<file path="src/rtl/johnson_seq_monitor_if.sv">
// Bundles the sample stream feeding johnson_seq_monitor and the decoded /
// status results it returns.
//   master : producer side (drives q_in, q_valid, err_clr; reads results)
//   slave  : monitor side  (reads q_in, q_valid, err_clr; drives results)
// Signals:
//   q_in       Johnson code from the counter
//   q_valid    q_in is sampled only when high
//   err_clr    synchronous clear of err_count
//   phase      one-hot decoded phase, zero when no legal code is held
//   phase_idx  binary phase index
//   illegal    pulse: sampled code is not a Johnson code
//   step_err   pulse: legal code that is not the previous index + 1
//   wrap       pulse: correct step from the last index back to 0
//   locked     level: sequence tracked and verified
//   err_count  saturating count of illegal + step_err events
interface johnson_seq_monitor_if #(
  parameter int WIDTH = 4,
  parameter int ERR_W = 8
);
  localparam int PH_W  = 2 * WIDTH;
  localparam int IDX_W = $clog2(2 * WIDTH);

  logic [WIDTH-1:0] q_in;
  logic             q_valid;
  logic             err_clr;
  logic [PH_W-1:0]  phase;
  logic [IDX_W-1:0] phase_idx;
  logic             illegal;
  logic             step_err;
  logic             wrap;
  logic             locked;
  logic [ERR_W-1:0] err_count;

  modport master (
    output q_in, q_valid, err_clr,
    input  phase, phase_idx, illegal, step_err, wrap, locked, err_count
  );

  modport slave (
    input  q_in, q_valid, err_clr,
    output phase, phase_idx, illegal, step_err, wrap, locked, err_count
  );
endinterface

</file>
<file path="src/rtl/johnson_seq_monitor.sv">
// Downstream monitor for a Johnson counter output. Each valid sample is
// decoded to a one-hot phase and a binary index, checked for legality and
// for stepping exactly one phase forward, and used to drive a small
// NOREF/TRACK/LOCKED tracker plus a saturating error counter. All outputs
// are registered and reflect the sample taken on the previous valid edge.
// Ports:
//   clk  rising-edge clock
//   rst  synchronous active-high reset
//   bus  johnson_seq_monitor_if slave modport (sample in, results out)
module johnson_seq_monitor #(
  parameter int WIDTH    = 4,
  parameter int LOCK_CNT = 3,
  parameter int ERR_W    = 8
) (
  input logic               clk,
  input logic               rst,
  johnson_seq_monitor_if.slave bus
);
  localparam int PH_W  = 2 * WIDTH;
  localparam int IDX_W = $clog2(2 * WIDTH);
  localparam int GC_W  = $clog2(LOCK_CNT + 1);
  localparam logic [IDX_W-1:0] LAST_IDX = IDX_W'(2 * WIDTH - 1);

  typedef enum logic [1:0] {NOREF, TRACK, LOCKED} state_t;

  // Returns {legal, idx}. Codes with k ones packed against the MSB map to
  // idx k (k=0..WIDTH); k ones packed against the LSB map to idx 2W-k.
  function automatic logic [IDX_W:0] decode(input logic [WIDTH-1:0] code);
    logic [IDX_W:0]   res;
    logic [WIDTH-1:0] all_ones;
    logic [WIDTH-1:0] pat;
    res      = '0;
    all_ones = '1;
    for (int k = 0; k <= WIDTH; k++) begin
      pat = ~(all_ones >> k);
      if (code == pat) res = {1'b1, IDX_W'(k)};
    end
    for (int k = 1; k < WIDTH; k++) begin
      pat = all_ones >> (WIDTH - k);
      if (code == pat) res = {1'b1, IDX_W'(2 * WIDTH - k)};
    end
    return res;
  endfunction

  function automatic logic [ERR_W-1:0] sat_inc(input logic [ERR_W-1:0] cnt);
    return (cnt == '1) ? cnt : cnt + 1'b1;
  endfunction

  state_t           state_p1;
  logic [IDX_W-1:0] ref_idx_p1;
  logic [GC_W-1:0]  good_cnt_p1;

  logic             legal_p0;
  logic [IDX_W-1:0] idx_p0;
  logic [IDX_W-1:0] next_ref_p0;
  logic             step_ok_p0;
  logic             ev_illegal_p0;
  logic             ev_step_p0;
  logic             ev_wrap_p0;

  // Stage p0: decode and classify the incoming sample against the held reference
  always_comb begin
    {legal_p0, idx_p0} = decode(bus.q_in);
    next_ref_p0   = (ref_idx_p1 == LAST_IDX) ? '0 : ref_idx_p1 + 1'b1;
    step_ok_p0    = (idx_p0 == next_ref_p0);
    ev_illegal_p0 = bus.q_valid && !legal_p0;
    ev_step_p0    = bus.q_valid && legal_p0 && (state_p1 != NOREF) && !step_ok_p0;
    ev_wrap_p0    = bus.q_valid && legal_p0 && (state_p1 != NOREF) && step_ok_p0 &&
                    (ref_idx_p1 == LAST_IDX) && (idx_p0 == '0);
  end

  // Stage p1: tracker state and registered outputs
  always_ff @(posedge clk) begin
    if (rst) begin
      state_p1      <= NOREF;
      ref_idx_p1    <= '0;
      good_cnt_p1   <= '0;
      bus.phase     <= '0;
      bus.phase_idx <= '0;
      bus.illegal   <= 1'b0;
      bus.step_err  <= 1'b0;
      bus.wrap      <= 1'b0;
      bus.locked    <= 1'b0;
      bus.err_count <= '0;
    end else begin
      bus.illegal  <= ev_illegal_p0;
      bus.step_err <= ev_step_p0;
      bus.wrap     <= ev_wrap_p0;

      if (bus.q_valid) begin
        if (!legal_p0) begin
          // phase_idx deliberately keeps the last legal index
          bus.phase   <= '0;
          bus.locked  <= 1'b0;
          state_p1    <= NOREF;
          good_cnt_p1 <= '0;
        end else begin
          bus.phase     <= PH_W'(1) << idx_p0;
          bus.phase_idx <= idx_p0;
          ref_idx_p1    <= idx_p0;
          case (state_p1)
            NOREF: begin
              good_cnt_p1 <= '0;
              state_p1    <= TRACK;
            end
            TRACK: begin
              if (step_ok_p0) begin
                good_cnt_p1 <= good_cnt_p1 + 1'b1;
                if (int'(good_cnt_p1) + 1 >= LOCK_CNT) begin
                  state_p1   <= LOCKED;
                  bus.locked <= 1'b1;
                end
              end else begin
                good_cnt_p1 <= '0;
              end
            end
            LOCKED: begin
              if (!step_ok_p0) begin
                state_p1    <= TRACK;
                good_cnt_p1 <= '0;
                bus.locked  <= 1'b0;
              end
            end
            default: begin
              state_p1    <= NOREF;
              good_cnt_p1 <= '0;
              bus.locked  <= 1'b0;
            end
          endcase
        end
      end

      // A clear coinciding with a new event leaves that event counted
      if (bus.err_clr) begin
        bus.err_count <= (ev_illegal_p0 || ev_step_p0) ? ERR_W'(1) : '0;
      end else if (ev_illegal_p0 || ev_step_p0) begin
        bus.err_count <= sat_inc(bus.err_count);
      end
    end
  end
endmodule

</file>
<file path="src/flat_wrapper.sv">
// flat-port wrapper written by rule: the top's interface ports become plain ports
module johnson_seq_monitor_flat 
#(
  parameter int WIDTH    = 4,
  parameter int LOCK_CNT = 3,
  parameter int ERR_W    = 8
)
  (clk, rst, bus_q_in, bus_q_valid, bus_err_clr, bus_phase, bus_phase_idx, bus_illegal, bus_step_err, bus_wrap, bus_locked, bus_err_count);
  johnson_seq_monitor_if #(.WIDTH(WIDTH), .ERR_W(ERR_W)) bus_i ();
  input logic clk;
  input logic rst;
  input wire logic [$bits(bus_i.q_in)-1:0] bus_q_in;
  input wire logic [$bits(bus_i.q_valid)-1:0] bus_q_valid;
  input wire logic [$bits(bus_i.err_clr)-1:0] bus_err_clr;
  output wire logic [$bits(bus_i.phase)-1:0] bus_phase;
  output wire logic [$bits(bus_i.phase_idx)-1:0] bus_phase_idx;
  output wire logic [$bits(bus_i.illegal)-1:0] bus_illegal;
  output wire logic [$bits(bus_i.step_err)-1:0] bus_step_err;
  output wire logic [$bits(bus_i.wrap)-1:0] bus_wrap;
  output wire logic [$bits(bus_i.locked)-1:0] bus_locked;
  output wire logic [$bits(bus_i.err_count)-1:0] bus_err_count;
  assign bus_i.q_in = bus_q_in;
  assign bus_i.q_valid = bus_q_valid;
  assign bus_i.err_clr = bus_err_clr;
  assign bus_phase = bus_i.phase;
  assign bus_phase_idx = bus_i.phase_idx;
  assign bus_illegal = bus_i.illegal;
  assign bus_step_err = bus_i.step_err;
  assign bus_wrap = bus_i.wrap;
  assign bus_locked = bus_i.locked;
  assign bus_err_count = bus_i.err_count;
  johnson_seq_monitor #(.WIDTH(WIDTH), .LOCK_CNT(LOCK_CNT), .ERR_W(ERR_W)) u_core (.clk(clk), .rst(rst), .bus(bus_i));
endmodule
</file>
<file path="config.mk">
export PLATFORM = ihp-sg13g2
export DESIGN_NAME = johnson_seq_monitor_flat
export DESIGN_NICKNAME = d
export VERILOG_FILES = /design/src/rtl/johnson_seq_monitor_if.sv /design/src/rtl/johnson_seq_monitor.sv /design/src/flat_wrapper.sv
export SDC_FILE = /design/constraint.sdc
export NUM_CORES = 1
export LEC_CHECK = 0
export ABC_AREA = 1
export BUFFER_PORTS_ARGS = -buffer_cell sg13g2_buf_2
export CAP_MARGIN = 0
export CORE_UTILIZATION = 29
export CTS_CLUSTER_DIAMETER = 50
export CTS_CLUSTER_SIZE = 5
export DETAILED_ROUTE_END_ITERATION = 16
export MAX_ROUTING_LAYER = Metal4
export PLACE_DENSITY = 0.53
export SYNTH_ARGS = -nofsm -noshare
export SYNTH_HDL_FRONTEND = slang
export SYNTH_SLANG_ARGS = --single-unit
</file>
<file path="constraint.sdc">
create_clock -name clk -period 1.31 [get_ports clk]
set_input_delay 0.262 -clock clk [delete_from_list [all_inputs] [get_ports clk]]
set_output_delay 0.262 -clock clk [all_outputs]
set_load 0.01 [all_outputs]
</file>
# [Yosys cells after proc, flatten, opt, wreduce, memory -nomap -nowiden]
# Cells that the tools add are included.
[classes] n_reduce_logical=20 addsub=4 order_cmp=1 shift=1 n_eq_ne=17 mux=28
[ops] cell="$ge A32 B3 Y1 const B" count=1
[ops] cell="$mux W4" count=8
[ops] cell="$mux W8" count=4
[ops] cell="$eq A4 B4 Y1 const B" count=4
[ops] cell="$mux W2" count=7
[ops] cell="$ne A3 B3 Y1 const B" count=3
[ops] cell="$add A8 B1 Y8 const B" count=1
[ops] cell="$eq A8 B8 Y1 const B" count=1
[ops] cell="$shl A1 B3 Y8 const A" count=1
[ops] cell="$logic_and A1 B1 Y1" count=7
[ops] cell="$pmux W2 S3" count=1
[ops] cell="$reduce_and A2 Y1" count=3
[ops] cell="$mux W1" count=5
[ops] cell="$reduce_and A5 Y1" count=1
[ops] cell="$eq A4 B1 Y1 const B" count=1
[ops] cell="$eq A4 B2 Y1 const B" count=1
[ops] cell="$eq A4 B3 Y1 const B" count=1
[ops] cell="$logic_not A4 Y1" count=1
[ops] cell="$ne A2 B2 Y1 const B" count=2
[ops] cell="$pmux W2 S2" count=1
[ops] cell="$reduce_and A4 Y1" count=1
[ops] cell="$reduce_bool A2 Y1" count=2
[ops] cell="$add A2 B1 Y3 const B" count=1
[ops] cell="$add A3 B1 Y3 const B" count=1
[ops] cell="11 further kinds" count=12
[totals] elab_cells=80 output_inout_bits=23 in_bits=8 ff_bits=27

# [Depth between registers and ports, before layout]
# Gate-level depths: netlist of run 1.
[logic_depth] ltp_word=15 mapped_depth=14 mapped_depth_nobuf=14

# [Worst setup path after synthesis of run 1]
# No wires, ideal clock.
[synth_timing] kind="input port to flip-flop" startpoint="input port bus_q_in[2]" endpoint="register, netlist name u_core.bus.err_count[6]" slack_ps=121 arrival_ps=1066 n_path_buf=0 cell_stages=13 cell_sequence="nand2b_1 > nand2_2 > nand2_2 > nand2_1 > nand2_1 > nor2b_2 > nand2_2 > nand2_2 > nand2_2 > nand2_2 > nand2_2 > nand2_1 > a21oi_2"
[synth_between] elab_chain_len=15 word_cells_on_any_way=26 cone_classes="eq/ne (8); mux (8); reduce/logical (10)"
[synth_rtl] item="start: declaration" line_no="flat_wrapper.sv:12" source="input wire logic [$bits(bus_i.q_in)-1:0] bus_q_in;"
[synth_rtl] item="$logic_not A4 Y1" line_no="johnson_seq_monitor.sv:36" source="if (code == pat) res = {1'b1, IDX_W'(k)};"
[synth_rtl] item="$mux W4 (5 in a row)" line_no="johnson_seq_monitor.sv:36"
[synth_rtl] item="$mux W4 (2 in a row)" line_no="johnson_seq_monitor.sv:40" source="if (code == pat) res = {1'b1, IDX_W'(2 * WIDTH - k)};"
[synth_rtl] item="$mux W4 (*)" line_no="johnson_seq_monitor.sv:40"
[synth_rtl] item="parallel branches: the longest is 3 deep, another holds $eq A3 B3 Y1"
[synth_rtl] item="$logic_or A1 B1 Y1 (*)" line_no="johnson_seq_monitor.sv:136" source="end else if (ev_illegal_p0 || ev_step_p0) begin"
[synth_rtl] item="$reduce_bool A2 Y1 (no line) (*)"
[synth_rtl] item="$reduce_and A2 Y1 (no line) (*)"
# Mark *: on every way between the ends.
# A chain may end at the register's enable or synchronous reset.

# [Final worst setup path of run 1]
[layout_timing] startpoint="input port bus_q_in[2]" endpoint="register, netlist name u_core.bus.err_count[2]"
[layout_between] elab_chain_len=15 word_cells_on_any_way=26 cone_classes="eq/ne (8); mux (8); reduce/logical (10)"
[layout_rtl] item="$logic_not A4 Y1" line_no="johnson_seq_monitor.sv:36"
[layout_rtl] item="$mux W4 (5 in a row)" line_no="johnson_seq_monitor.sv:36"
[layout_rtl] item="$mux W4 (2 in a row)" line_no="johnson_seq_monitor.sv:40"
[layout_rtl] item="$mux W4 (*)" line_no="johnson_seq_monitor.sv:40"
[layout_rtl] item="parallel branches: the longest is 3 deep, another holds $eq A3 B3 Y1"
[layout_rtl] item="$logic_or A1 B1 Y1 (*)" line_no="johnson_seq_monitor.sv:136"
[layout_rtl] item="$reduce_bool A2 Y1 (no line) (*)"
[layout_rtl] item="$reduce_and A2 Y1 (no line) (*)"
# Marked as above.

==> summary.md, run 1 <==
| Metric | Value |
|---|---|
| Min Clock Period, post-route | 1.23 ns |
| Clock Power Share | 0.191 |
| Placed wire-length estimate | 4.30 mm |
| Highest Clock Rate | approximately 820 MHz |
| Setup tns final | 0 ns |
| Largest net degree at the start of global routing | 9 |
| Most frequent standard cell in the layout excluding fill and tap cells | buf_1 |
| Detailed Route WL | 5.41 mm |
| Crit path DAT | ~1.3 ns |
| Number of vias per cell | between 4 and 5 |
| Remaining max-slew budget at the tightest pin | 0.914 |
| R2R Path Start | u_core.ref_idx_p1[0]$_SDFFE_PP0P_ |
| Routed vias | about 1500 |
| List of cells traversed by the critical path | buf_4 -> nand2b_1 -> nand2_2 -> nand2_2 -> nor3_2 -> nor3_2 -> nand2_2 -> nand2_2 -> nand2_2 -> nand2_2 -> nor2_1 -> a21oi_1 |
| Switching power total | 346 uW |
| Design Power | around 1.7 mW |
| Area growth, synth to finish | 32.7% |
| Proportion of synthesized chip area in sequential cells | 0.463 |
| Layout filler cell count | roughly 640 |
| Commonest cells after routing, fill and taps aside | 45 x buf_1, 32 x nand2_1, 31 x buf_2, 27 x tiehi |
| Most used flip-flop cell after synthesis | dfrbpq_1 |
| Width of the die | ~130 um |
| I/O pin count | 31 |
| Initial antenna violation count | 0 |
| Leakage power | ~350 nW |
| Row count | 25 |
| Ratio of final minimum period to clock period | 0.935 |
| Buffer levels on the longest clock path | 2 |
| Total number of yosys warnings | 1 |
| Clock buffer count from CTS | 5 |
| Hold Fails Final Rpt | 0 |
| Height of the die | 134 um |
| RD Place Congestion | roughly 0.59 |
| Sinks on Clock Net | 27 |
| Net total in the final layout | ~320 |
| Proportion of layout cells with a drive suffix above 1 | 0.244 |
| Type of the worst setup path | in -> reg |
| Total power divided by cell area | between 400 and 500 nW/um^2 |
| Tap cell instance count | 0 |
| Initial core utilization | 0.306 |
| Number of DRC violations after detailed-routing iteration 0 | 97 |
| Master cell of the clock root buffer | buf_4 |
| Required time at the endpoint of the critical path | between 1 and 1.5 ns |
| Final ANT Viol Nets | 0 |
| Clock tree skew after final layout | about 0.013 ns |
| Power share of the sequential group | 0.669 |
| Netlist Area Pre-Place | around 2900 um^2 |
| Average detailed-routed wire length per instance | about 17 um |
| Max-fanout violation count | 0 |
| Final Setup Violations | 0 |
| Iteration count of the initial detailed-routing pass | 4 |
| Most frequent cell on the critical path | nand2_2 |
| GRT Resource Usage Total | 0.0599 |
| Maximum fanout encountered on the critical timing path | 6 |
| Worst vdd rail ir drop | 3470 uV |
| Metal2 wire length | ~2.8 mm |
| Clock-pin slew on the worst setup and hold paths | about 0.05 ns |
| Start point of the worst min-delay path | rst |
| Source-to-sink clock delay at the later pin of the worst-skew pair | 0.21 ns |
| Kind of path behind the tightest hold check | in -> reg |
| Gr ovfl total | 0 |
| Detail Route Metal4 WL | roughly 12 um |
| Wire length of the first global-routing pass | 8.73 mm |
| Reg-to-reg slack, setup | 0.09 ns |
| TritonCTS clock tree | done |
| Port Buffer Count | 30 |
| Worst flop-to-flop path endpoint | u_core.bus.err_count[2]$_SDFFE_PP0P_ |
| Max capacitance violation total | 0 |
| Die Outline Area | between 15000 and 20000 um^2 |
| Final max-slew violation count | 0 |
| Type of element capturing the critical path | flip-flop |
| Total core area | ~9300 um^2 |
| Post-synthesis area per instance | around 14 um^2 |
| Critical path's slowest cell | nor3_2 |
| Power Internal | 1.40 mW |
| Gate power share | 0.140 |
| R2r worst-path depth | 11 |
| Worst-Margin Slew | ~0.22 ns |
| Routed length on Metal3 | between 2 and 3 mm |
| Crit-path max cell delay | approximately 0.2 ns |
| Status | finished, final reports clean |
| Crit. Startpoint | bus_q_in[2] |
| Flop and latch count out of synthesis | 27 |
| Critical Path Start Type | primary input |
| Deepest level of the CTS H-tree | 2 |
| Post-route DRC | 0 |
| Diode count | 0 |
| Number of global-route vias before repair | about 1500 |
| Switching Share | 0.198 |
| Distinct cells, synth | 23 |
| Number of cells on the worst hold path | 2 |
| Count of mapped cells out of synthesis | approximately 210 |
| Hold Path Sink | u_core.bus.phase[0]$_SDFFE_PP0P_ |
| Setup repair after global routing missed its margin | true |
==> critical path: cells and delay by family <==
family                 cells  cell delay, ns
buffers and inverters      1            0.07
AO/OA/AOI/OAI              1            0.04
AND/OR/NAND/NOR           10            0.93
==> cell type report <==
type / instances / area [um^2] / share of cell area
repair buffers: 78 / 637 / 0.168
tie cells: 27 / 196 / 0.0517
flip-flops and latches: 27 / 1330 / 0.350
clock buffers: 5 / 72.6 / 0.0191
clock inverters: 1 / 5.44 / 0.00144
inverters: 25 / 142 / 0.0373
multi-input cells: 152 / 1410 / 0.372
==> power groups by stage <==
stage	logic, mW	clock network, mW	registers, mW
final	0.245	0.333	1.17
after floorplan	0.128	0	1.19
after global placement	0.230	0	1.19
after detailed placement	0.231	0	1.19
after global routing	0.279	0.388	1.17
after CTS	0.232	0.353	1.17
==> per-layer routing <==
metal	part of all wire	global-route usage
Metal5	0	-
Metal4	0.0022	0
Metal3	0.47	0.0763
Metal2	0.52	0.0983
==> registers in the layout, indices dropped and copies added (netlist names) <==
register,count
u_core.bus.phase,8
u_core.bus.wrap,1
u_core.bus.err_count,8
u_core.good_cnt_p1,2
u_core.ref_idx_p1,3
u_core.bus.locked,1
u_core.bus.step_err,1
u_core.state_p1,2
u_core.bus.illegal,1
==> how the worst max path moves through the flow <==
stage,to,cells past startpoint
finish,u_core.bus.err_count[2]$_SDFFE_PP0P_,12
floorplan,u_core.bus.err_count[6]$_SDFFE_PP0P_,13
global route,u_core.bus.locked$_SDFFE_PP0P_,10
global placement,u_core.bus.err_count[2]$_SDFFE_PP0P_,12
CTS,u_core.bus.err_count[2]$_SDFFE_PP0P_,11
detailed placement,u_core.bus.err_count[6]$_SDFFE_PP0P_,12
==> kinds of logic after synthesis <==
family,after synthesis,synth area share
AND/OR/NAND/NOR,117,0.358
AO/OA/AOI/OAI,32,0.106
flip-flops,27,0.463
buffers and inverters,27,0.0546
XOR/XNOR,3,0.0152
other,1,0.00254
==> synthesized netlist by cell type (2+ instances only) <==
library cell	n	share of area
nor2_2	5	0.019
xnor2_1	2	0.010
inv_1	24	0.046
nor3_2	4	0.023
nor2b_1	4	0.013
nand2_2	13	0.050
nand3_1	19	0.060
a21oi_1	21	0.067
buf_1	2	0.0051
nand2_1	40	0.10
nand2b_1	7	0.022
o21ai_1	8	0.025
nor2_1	20	0.051
dfrbpq_1	27	0.46
nand4_1	2	0.0076
a21oi_2	2	0.010
==> timing repair <==
action                                  in CTS  in global routing
hold buffers                                 0                  0
resized for setup                            0                 16
endpoints found under the hold margin        0                  0
endpoints found under the setup margin       0                 12
setup buffers                                0                  9
==> per-stage QoR <==
stage	cell area, um^2	utilization	std cells	hold slack, ns	worst slack (ns)
after floorplan	3040	-	233	0.293	0.121
after global placement	3600	0.385	301	0.296	-0.109
after detailed placement	3600	0.385	301	0.303	-0.138
after CTS	3670	0.393	307	0.223	0.0554
after global routing	3790	0.406	315	0.218	-0.0298
final	3790	0.406	315	0.230	0.0846
Power figures use the tool's default switching activity.
==> inputs of run 2 (changes only) <==
==> constraint.sdc (replaced) <==
create_clock -name clk -period 1.3 [get_ports clk]
set_input_delay 0.26 -clock clk [delete_from_list [all_inputs] [get_ports clk]]
set_output_delay 0.26 -clock clk [all_outputs]
set_load 0.01 [all_outputs]
==> run 2 against run 1 <==
  * Non-clock buffer count did not move
  * Sequential power about the same
  * First-iteration DRC count down 21%
  * Largest power group unchanged
  * Critical path type unchanged
  * Cell area down 0.72%
  * Utilization is 0.29 points lower
  * Largest cell class unchanged
  * Sequential cell count did not move
  * Combinational power fell by 2%
==> summary.md, run 2 (same netlist as run 1, synthesis figures left out) <==
| Metric | Value |
|---|---|
| R2r worst-path depth | 12 (was 11) |
| Diode count | 0 (unchanged) |
| Crit path capture | u_core.bus.err_count[6]$_SDFFE_PP0P_ (was u_core.bus.err_count[2]$_SDFFE_PP0P_) |
| Required time at the endpoint of the critical path | 1.38 ns (was 1.39 ns) |
| Min Clock Period, post-route | 1.24 ns |
| Routed length on Metal3 | 2.50 mm (was 2.56 mm) |
| Buffer and inverter count on the worst path | 1 (unchanged) |
| Worst-Margin Slew | 0.214 ns (was 0.215 ns) |
| Master cell of the clock root buffer | buf_4 (unchanged) |
| Die Outline Area | 18000 um^2 (unchanged) |
| Number of DRC violations after detailed-routing iteration 0 | 77 (was 97) |
| Commonest cells after routing, fill and taps aside | 46 x buf_1, 37 x nand2_1, 31 x buf_2, 27 x tiehi (was 45 x buf_1, 32 x nand2_1, 31 x buf_2, 27 x tiehi) |
| Clock Power Share | 0.186 (was 0.191) |
| Final Setup Violations | 0 (unchanged) |
| Max-fanout violation count | 0 (unchanged) |
| Wire length of the first global-routing pass | 8.67 mm (was 8.73 mm) |
| Type of the worst setup path | in -> reg (unchanged) |
| Top Usage Layer GRT | Metal2 (unchanged) |
| Power Internal | 1.41 mW (was 1.40 mW) |
| Metal4 global-route usage | 0.00183 (was 0) |
| Area growth, synth to finish | 31.8% (was 32.7%) |
| Initial core utilization | 0.306 (unchanged) |
| Clock-pin slew on the worst setup and hold paths | 0.05 ns (about the same) |
| Gr ovfl total | 0 (unchanged) |
| Switching power total | 335 uW (was 346 uW) |
| Tap cell instance count | 0 (unchanged) |
| GRT Resource Usage Total | 0.0598 (was 0.0599) |
| Routed vias | 1516 (was 1506) |
| Source-to-sink clock delay at the later pin of the worst-skew pair | 0.20 ns (was 0.21 ns) |
| Switching Share | 0.192 (was 0.198) |
| Worst vdd rail ir drop | 4950 uV (was 3470 uV) |
| Setup tns final | 0 ns (unchanged) |
| Hold Fails Final Rpt | 0 (unchanged) |
| Critical Path Start Type | primary input (unchanged) |
| Net total in the final layout | 324 (unchanged) |
| Remaining max-slew budget at the tightest pin | 0.915 (was 0.914) |
| Port Buffer Count | 30 (unchanged) |
| Buffer levels on the longest clock path | 2 (unchanged) |
| Most frequent standard cell in the layout excluding fill and tap cells | buf_1 (unchanged) |
| Instance count on the critical path | 14 (was 12) |
| Max capacitance violation total | 0 (unchanged) |
| TritonCTS clock tree | done (unchanged) |
| Kind of path behind the tightest hold check | in -> reg (unchanged) |
| Metal3 track utilization from global routing | 0.0757 (was 0.0763) |
| Crit path DAT | 1.31 ns (was 1.30 ns) |
| Number of vias per cell | 4.81 (was 4.78) |
| Detailed Route WL | 5.41 mm (about the same) |
| Number of cells on the worst hold path | 2 (unchanged) |
| R2R Path Start | u_core.ref_idx_p1[0]$_SDFFE_PP0P_ (unchanged) |
| CTS Hold Buffers Added | 0 (unchanged) |
| Critical path's slowest cell | nand3_1 (was nor3_2) |
| Ratio of final minimum period to clock period | 0.952 |
| Clock buffer count from CTS | 5 (unchanged) |
| Post-route insts no fill | 315 (unchanged) |
| Reg-to-reg slack, setup | 0.09 ns (about the same) |
| RD Place Congestion | 0.591 (unchanged) |
| Average detailed-routed wire length per instance | 17.2 um (about the same) |
| Iteration count of the initial detailed-routing pass | 4 (unchanged) |
| Biggest regs | u_core.bus.err_count x8, u_core.bus.phase x8, u_core.ref_idx_p1 x3 (unchanged) |
| Highest Clock Rate | ~800 MHz |
| Final ANT Viol Nets | 0 (unchanged) |
| Worst flop-to-flop path endpoint | u_core.bus.err_count[6]$_SDFFE_PP0P_ (was u_core.bus.err_count[2]$_SDFFE_PP0P_) |
| Height of the die | 134 um (unchanged) |
| Final max-slew violation count | 0 (unchanged) |
| Initial antenna violation count | 0 (unchanged) |
| Sinks on Clock Net | 27 (unchanged) |
| Detail Route Metal4 WL | 132 um (was 12 um) |
| Largest net degree at the start of global routing | 9 (unchanged) |
| Gate power share | 0.138 (was 0.140) |
| Setup repair after global routing missed its margin | true (unchanged) |
| Metal2 layer usage reported by global route | 0.0970 (was 0.0983) |
| Total power divided by cell area | 464 nW/um^2 (was 461 nW/um^2) |
| Clock tree skew after final layout | 0.00639 ns (was 0.0127 ns) |
| Placed wire-length estimate | 4.38 mm (was 4.30 mm) |
| Number of global-route vias before repair | 1561 (was 1493) |
| Total core area | 9340 um^2 (unchanged) |
| I/O pin count | 31 (unchanged) |
| Type of element capturing the critical path | flip-flop (unchanged) |
| Maximum fanout encountered on the critical timing path | 6 (unchanged) |
| List of cells traversed by the critical path | buf_2 -> nor2_2 -> nand3_1 -> nand2_2 -> nand2_1 -> nand2_1 -> nor2b_2 -> nand2_2 -> nand2_2 -> nand2_2 -> nand2_2 -> nand2_2 -> nand2_1 -> a21oi_2 (was buf_4 -> nand2b_1 -> nand2_2 -> nand2_2 -> nor3_2 -> nor3_2 -> nand2_2 -> nand2_2 -> nand2_2 -> nand2_2 -> nor2_1 -> a21oi_1) |
| Power share of the sequential group | 0.676 (was 0.669) |
| Number of placed instances, taps included | 302 (was 301) |
| Most frequent cell on the critical path | nand2_2 (unchanged) |
| Metal2 wire length | 2.77 mm (was 2.83 mm) |
| Status | finished, final reports clean (unchanged) |
| Row count | 25 (unchanged) |
| Deepest level of the CTS H-tree | 2 (unchanged) |
| Proportion of layout cells with a drive suffix above 1 | 0.225 (was 0.244) |
| Width of the die | 134 um (unchanged) |
| Crit-path max cell delay | 0.18 ns (was 0.20 ns) |
| Leakage power | 358 nW (was 355 nW) |
| Largest delay share family, worst path | simple AND/OR/NAND/NOR gates (unchanged) |
| Crit. Startpoint | bus_q_in[2] (unchanged) |
| Post-route DRC | 0 (unchanged) |
==> run 2: worst reg2reg max path, delay by kind of cell, from the launching register on <==
family,cells,stage delay [ns]
AND/OR/NAND/NOR,8,0.56
buffers and inverters,3,0.26
flip-flops,1,0.21
AO/OA/AOI/OAI,1,0.06
==> run 2: power groups by stage <==
stage | registers (mW) | clock network [mW] | logic [mW]
2_1_floorplan | 1.20 | 0 | 0.129
3_3_place_gp | 1.19 | 0 | 0.232
3_5_place_dp | 1.20 | 0 | 0.234
4_1_cts | 1.18 | 0.341 | 0.235
5_1_grt | 1.18 | 0.372 | 0.275
6_report | 1.18 | 0.325 | 0.241
==> run 2: cell type report <==
type | count | area, um^2
tie cells | 27 | 196
inverters | 25 | 142
clock buffers | 5 | 72.6
flip-flops and latches | 27 | 1330
repair buffers | 78 | 630
fillers | 631 | 5580
multi-input cells | 152 | 1390
clock inverters | 1 | 5.44
==> run 2: metal layers <==
metal	up-vias	share of wire
Metal5	-	0
Metal4	0	0.024
Metal3	11	0.46
Metal2	630	0.51
Metal1	875	-
==> run 2: through the flow <==
| step | power (mW) | setup slack [ns] | hold slack (ns) | area, um^2 | util |
|---|---|---|---|---|---|
| detailed placement | 1.43 | -0.141 | 0.294 | 3600 | 0.386 |
| CTS | 1.75 | 0.0430 | 0.228 | 3680 | 0.394 |
| global placement | 1.43 | -0.120 | 0.297 | 3600 | 0.386 |
| global route | 1.83 | -0.0402 | 0.232 | 3760 | 0.403 |
| floorplan | 1.33 | 0.113 | 0.293 | 3040 | - |
| finish | 1.75 | 0.0622 | 0.237 | 3760 | 0.403 |
==> run 2: timing repair <==
action,in CTS,in global routing
endpoints found under the setup margin,0,12
resized for setup,0,9
setup buffers,0,7
==> run 2: worst min-delay path by stage <==
stage                                     from                                 to  slack, ns
2_1_floorplan  u_core.state_p1[0]$_SDFFE_PP0P_    u_core.state_p1[0]$_SDFFE_PP0P_       0.29
3_3_place_gp    u_core.bus.locked$_SDFFE_PP0P_     u_core.bus.locked$_SDFFE_PP0P_       0.30
3_5_place_dp    u_core.bus.locked$_SDFFE_PP0P_     u_core.bus.locked$_SDFFE_PP0P_       0.29
4_1_cts                                    rst  u_core.ref_idx_p1[2]$_SDFFE_PP0P_       0.23
5_1_grt                                    rst  u_core.ref_idx_p1[2]$_SDFFE_PP0P_       0.23
6_report                                   rst  u_core.ref_idx_p1[2]$_SDFFE_PP0P_       0.24
==> inputs of run 3 (changes only) <==
--- a/config.mk
+++ b/config.mk
@@ -8,12 +8,13 @@
 export ABC_AREA = 1
 export BUFFER_PORTS_ARGS = -buffer_cell sg13g2_buf_2
 export CAP_MARGIN = 0
-export CORE_UTILIZATION = 29
+export CORE_UTILIZATION = 56
 export CTS_CLUSTER_DIAMETER = 50
 export CTS_CLUSTER_SIZE = 5
 export DETAILED_ROUTE_END_ITERATION = 16
 export MAX_ROUTING_LAYER = Metal4
-export PLACE_DENSITY = 0.53
+export PLACE_DENSITY = 0.87
+export RECOVER_POWER = 50
 export SYNTH_ARGS = -nofsm -noshare
 export SYNTH_HDL_FRONTEND = slang
 export SYNTH_SLANG_ARGS = --single-unit
==> run 3 against run 2 <==
  * First-iteration DRC count up 71%
  * Largest power group unchanged
  * Cell area is 0.53% higher
  * Via count up 5.1%
  * Clock skew fell by 0.0026 ns
  * Wire length down 1.7%
  * Utilization grew 38 points
  * Critical endpoint is now u_core.good_cnt_p1[1]$_SDFFE_PP0P_
  * Worst setup slack got worse by 0.027 ns
  * Critical path depth fell by 3
  * Combinational power grew 3%
  * Critical path type is now reg -> reg
==> summary.md, run 3 (same netlist as run 1, synthesis figures left out) <==
| Metric | Value |
|---|---|
| R2r worst-path depth | 11 (was 12) |
| Number of DRC violations after detailed-routing iteration 0 | 132 (was 77) |
| Buffer and inverter count on the worst path | 2 (was 1) |
| I/O pin count | 31 (unchanged) |
| Source-to-sink clock delay at the later pin of the worst-skew pair | 0.19 ns (was 0.20 ns) |
| Metal2 wire length | 2.88 mm (was 2.77 mm) |
| Total core area | 4830 um^2 (was 9340 um^2) |
| Type of the worst setup path | reg -> reg (was in -> reg) |
| Detail Route Metal4 WL | 231 um (was 132 um) |
| Proportion of layout cells with a drive suffix above 1 | 0.256 (was 0.225) |
| Critical Path Start Type | flip-flop (was primary input) |
| Iteration count of the initial detailed-routing pass | 4 (unchanged) |
| Number of vias per cell | 5.09 (was 4.81) |
| Remaining max-slew budget at the tightest pin | 0.924 (was 0.915) |
| Worst vdd rail ir drop | 4390 uV (was 4950 uV) |
| Largest net degree at the start of global routing | 9 (unchanged) |
| Commonest cells after routing, fill and taps aside | 44 x buf_1, 37 x nand2_1, 31 x buf_2, 27 x tiehi, 25 x dfrbpq_1 (was 46 x buf_1, 37 x nand2_1, 31 x buf_2, 27 x tiehi) |
| Number of global-route vias before repair | 1537 (was 1561) |
| Final ANT Viol Nets | 0 (unchanged) |
| Area growth, synth to finish | 32.5% (was 31.8%) |
| Leakage power | 88.9 nW (was 358 nW) |
| GRT Resource Usage Total | 0.0915 (was 0.0598) |
| Final max-slew violation count | 0 (unchanged) |
| Initial antenna violation count | 0 (unchanged) |
| List of cells traversed by the critical path | nand2_1 -> xnor2_1 -> nand3_1 -> nand2_1 -> nor2b_2 -> nand2_2 -> buf_2 -> nor2b_2 -> buf_1 -> nand3_1 -> a21oi_1 (was buf_2 -> nor2_2 -> nand3_1 -> nand2_2 -> nand2_1 -> nand2_1 -> nor2b_2 -> nand2_2 -> nand2_2 -> nand2_2 -> nand2_2 -> nand2_2 -> nand2_1 -> a21oi_2) |
| Worst-Margin Slew | 0.192 ns (was 0.214 ns) |
| Total power divided by cell area | 460 nW/um^2 (was 464 nW/um^2) |
| Ratio of final minimum period to clock period | 0.973 (was 0.952) |
| RD Place Congestion | 0.586 (was 0.591) |
| Min Clock Period, post-route | 1.26 ns (was 1.24 ns) |
| Smallest hold slack | 0.232 ns (was 0.237 ns) |
| Deepest level of the CTS H-tree | 2 (unchanged) |
| Most frequent standard cell in the layout excluding fill and tap cells | buf_1 (unchanged) |
| CTS Hold Buffers Added | 0 (unchanged) |
| Clock tree skew after final layout | 0.00379 ns (was 0.00639 ns) |
| TritonCTS clock tree | done (unchanged) |
| Post-route DRC | 0 (unchanged) |
| Start point of the worst min-delay path | rst (unchanged) |
| Maximum fanout encountered on the critical timing path | 4 (was 6) |
| Max-fanout violation count | 0 (unchanged) |
| Hold Fails Final Rpt | 0 (unchanged) |
| Critical path's slowest cell | dfrbpq_2 (was nand3_1) |
| Port Buffer Count | 30 (unchanged) |
| Tap cell instance count | 0 (unchanged) |
| Routed length on Metal3 | 2.20 mm (was 2.50 mm) |
| Minimum setup slack after placement | -0.145 ns (was -0.141 ns) |
| Required time at the endpoint of the critical path | 1.36 ns (was 1.38 ns) |
| Master cell of the clock root buffer | buf_4 (unchanged) |
| Initial core utilization | 0.591 (was 0.306) |
| Worst flop-to-flop path endpoint | u_core.good_cnt_p1[1]$_SDFFE_PP0P_ (was u_core.bus.err_count[6]$_SDFFE_PP0P_) |
| R2R Path Start | u_core.ref_idx_p1[0]$_SDFFE_PP0P_ (unchanged) |
| Finished layout cell area | 3780 um^2 (was 3760 um^2) |
| Setup slack after layout | 0.0354 ns (was 0.0622 ns) |
| Status | finished, final reports clean (unchanged) |
| Highest Clock Rate | 791 MHz (was 808 MHz) |
| Biggest regs | u_core.bus.err_count x8, u_core.bus.phase x8, u_core.ref_idx_p1 x3 (unchanged) |
| Height of the die | 106 um (was 134 um) |
| Average detailed-routed wire length per instance | 17.0 um (was 17.2 um) |
| Kind of path behind the tightest hold check | in -> reg (unchanged) |
| Final Setup Violations | 0 (unchanged) |
| Gr ovfl total | 0 (unchanged) |
| Wire length of the first global-routing pass | 8.32 mm (was 8.67 mm) |
| Largest delay share family, worst path | simple AND/OR/NAND/NOR gates (unchanged) |
| Setup repair after global routing missed its margin | true (unchanged) |
| Max capacitance violation total | 0 (unchanged) |
| Width of the die | 106 um (was 134 um) |
| Net total in the final layout | 322 (was 324) |
| Max Used Layer | Metal4 (unchanged) |
| Type of element capturing the critical path | flip-flop (unchanged) |
| Buffer levels on the longest clock path | 2 (unchanged) |
| Routed vias | 1593 (was 1516) |
| Area after detailed placement | 3580 um^2 (was 3600 um^2) |
| Number of cells on the worst hold path | 2 (unchanged) |
| Hold Path Sink | u_core.ref_idx_p1[2]$_SDFFE_PP0P_ (unchanged) |
| Clock-pin slew on the worst setup and hold paths | 0.05 ns (about the same) |
| Sinks on Clock Net | 27 (unchanged) |
| Detailed Route WL | 5.31 mm (was 5.41 mm) |
| Clock buffer count from CTS | 5 (unchanged) |
| Row count | 18 (was 25) |
| Placed wire-length estimate | 4.14 mm (was 4.38 mm) |
| Die Outline Area | 11300 um^2 (was 18000 um^2) |
| Reg-to-reg slack, setup | 0.04 ns (was 0.09 ns) |
| Crit path DAT | 1.32 ns (was 1.31 ns) |
| Crit-path max cell delay | 0.21 ns (was 0.18 ns) |
| Diode count | 0 (unchanged) |
-- run 3: changes by cell type in the layout (fill, tap and decap cells not counted), sizes merged --
cell / before / now
buf: 83 / 81
-- run 3: what timing repair did --
item,CTS,global route
hold endpoints to repair,0,0
setup buffers,0,8
gates resized for setup,0,19
setup endpoints to repair,0,12
-- run 3: worst max-delay path by stage --
stage	cells past startpoint	start	to	slack, ns
final	11	u_core.ref_idx_p1[0]$_SDFFE_PP0P_	u_core.good_cnt_p1[1]$_SDFFE_PP0P_	0.04
after CTS	12	u_core.ref_idx_p1[1]$_SDFFE_PP0P_	u_core.bus.err_count[1]$_SDFFE_PP0P_	0.003
after global routing	10	u_core.ref_idx_p1[0]$_SDFFE_PP0P_	u_core.good_cnt_p1[1]$_SDFFE_PP0P_	-0.06
after global placement	14	bus_q_in[3]	u_core.bus.err_count[2]$_SDFFE_PP0P_	-0.09
after floorplan	13	bus_q_in[2]	u_core.bus.err_count[6]$_SDFFE_PP0P_	0.11
after detailed placement	14	bus_q_in[2]	u_core.bus.err_count[1]$_SDFFE_PP0P_	-0.14
-- run 3: worst reg2reg max path, stage by stage, from the launching register on --
cell and delay, ns:
dfrbpq_2 0.21, nand2_1 0.09, xnor2_1 0.15, nand3_1 0.07
nand2_1 0.06, nor2b_2 0.07, nand2_2 0.07, buf_2 0.09
nor2b_2 0.07, buf_1 0.09, nand3_1 0.08, a21oi_1 0.08
-- run 3: metrics by stage --
stage	cells	total power, mW	TNS (ns)	util
floorplan	233	1.33	0	-
global placement	299	1.42	-0.826	0.740
detailed placement	299	1.42	-1.44	0.740
CTS	305	1.73	0	0.756
global route	313	1.81	-0.486	0.783
finish	313	1.74	0	0.783
-- run 3: metal layers --
layer   vias to the layer above  GRT usage
Metal5                        -          -
Metal4                        0          0
Metal3                       48     0.0965
Metal2                      675      0.176
Metal1                      870          -
-- run 3: layout make-up --
cell class                 instances  area, um^2
sequential                        27        1330
multi-input combinational        152        1420
clock inverter                     1        5.44
timing repair buffer              76         615
inverter                          25         143
clock buffer                       5        72.6
tie                               27         196
fill                             208        1050
-- run 3: where the power goes --
| group | internal [mW] | switching [mW] | total [mW] |
|---|---|---|---|
| clock | 0.144 | 0.163 | 0.308 |
| sequential | 1.17 | 0.0167 | 1.18 |
| combinational | 0.104 | 0.145 | 0.249 |
| total | 1.41 | 0.325 | 1.74 |
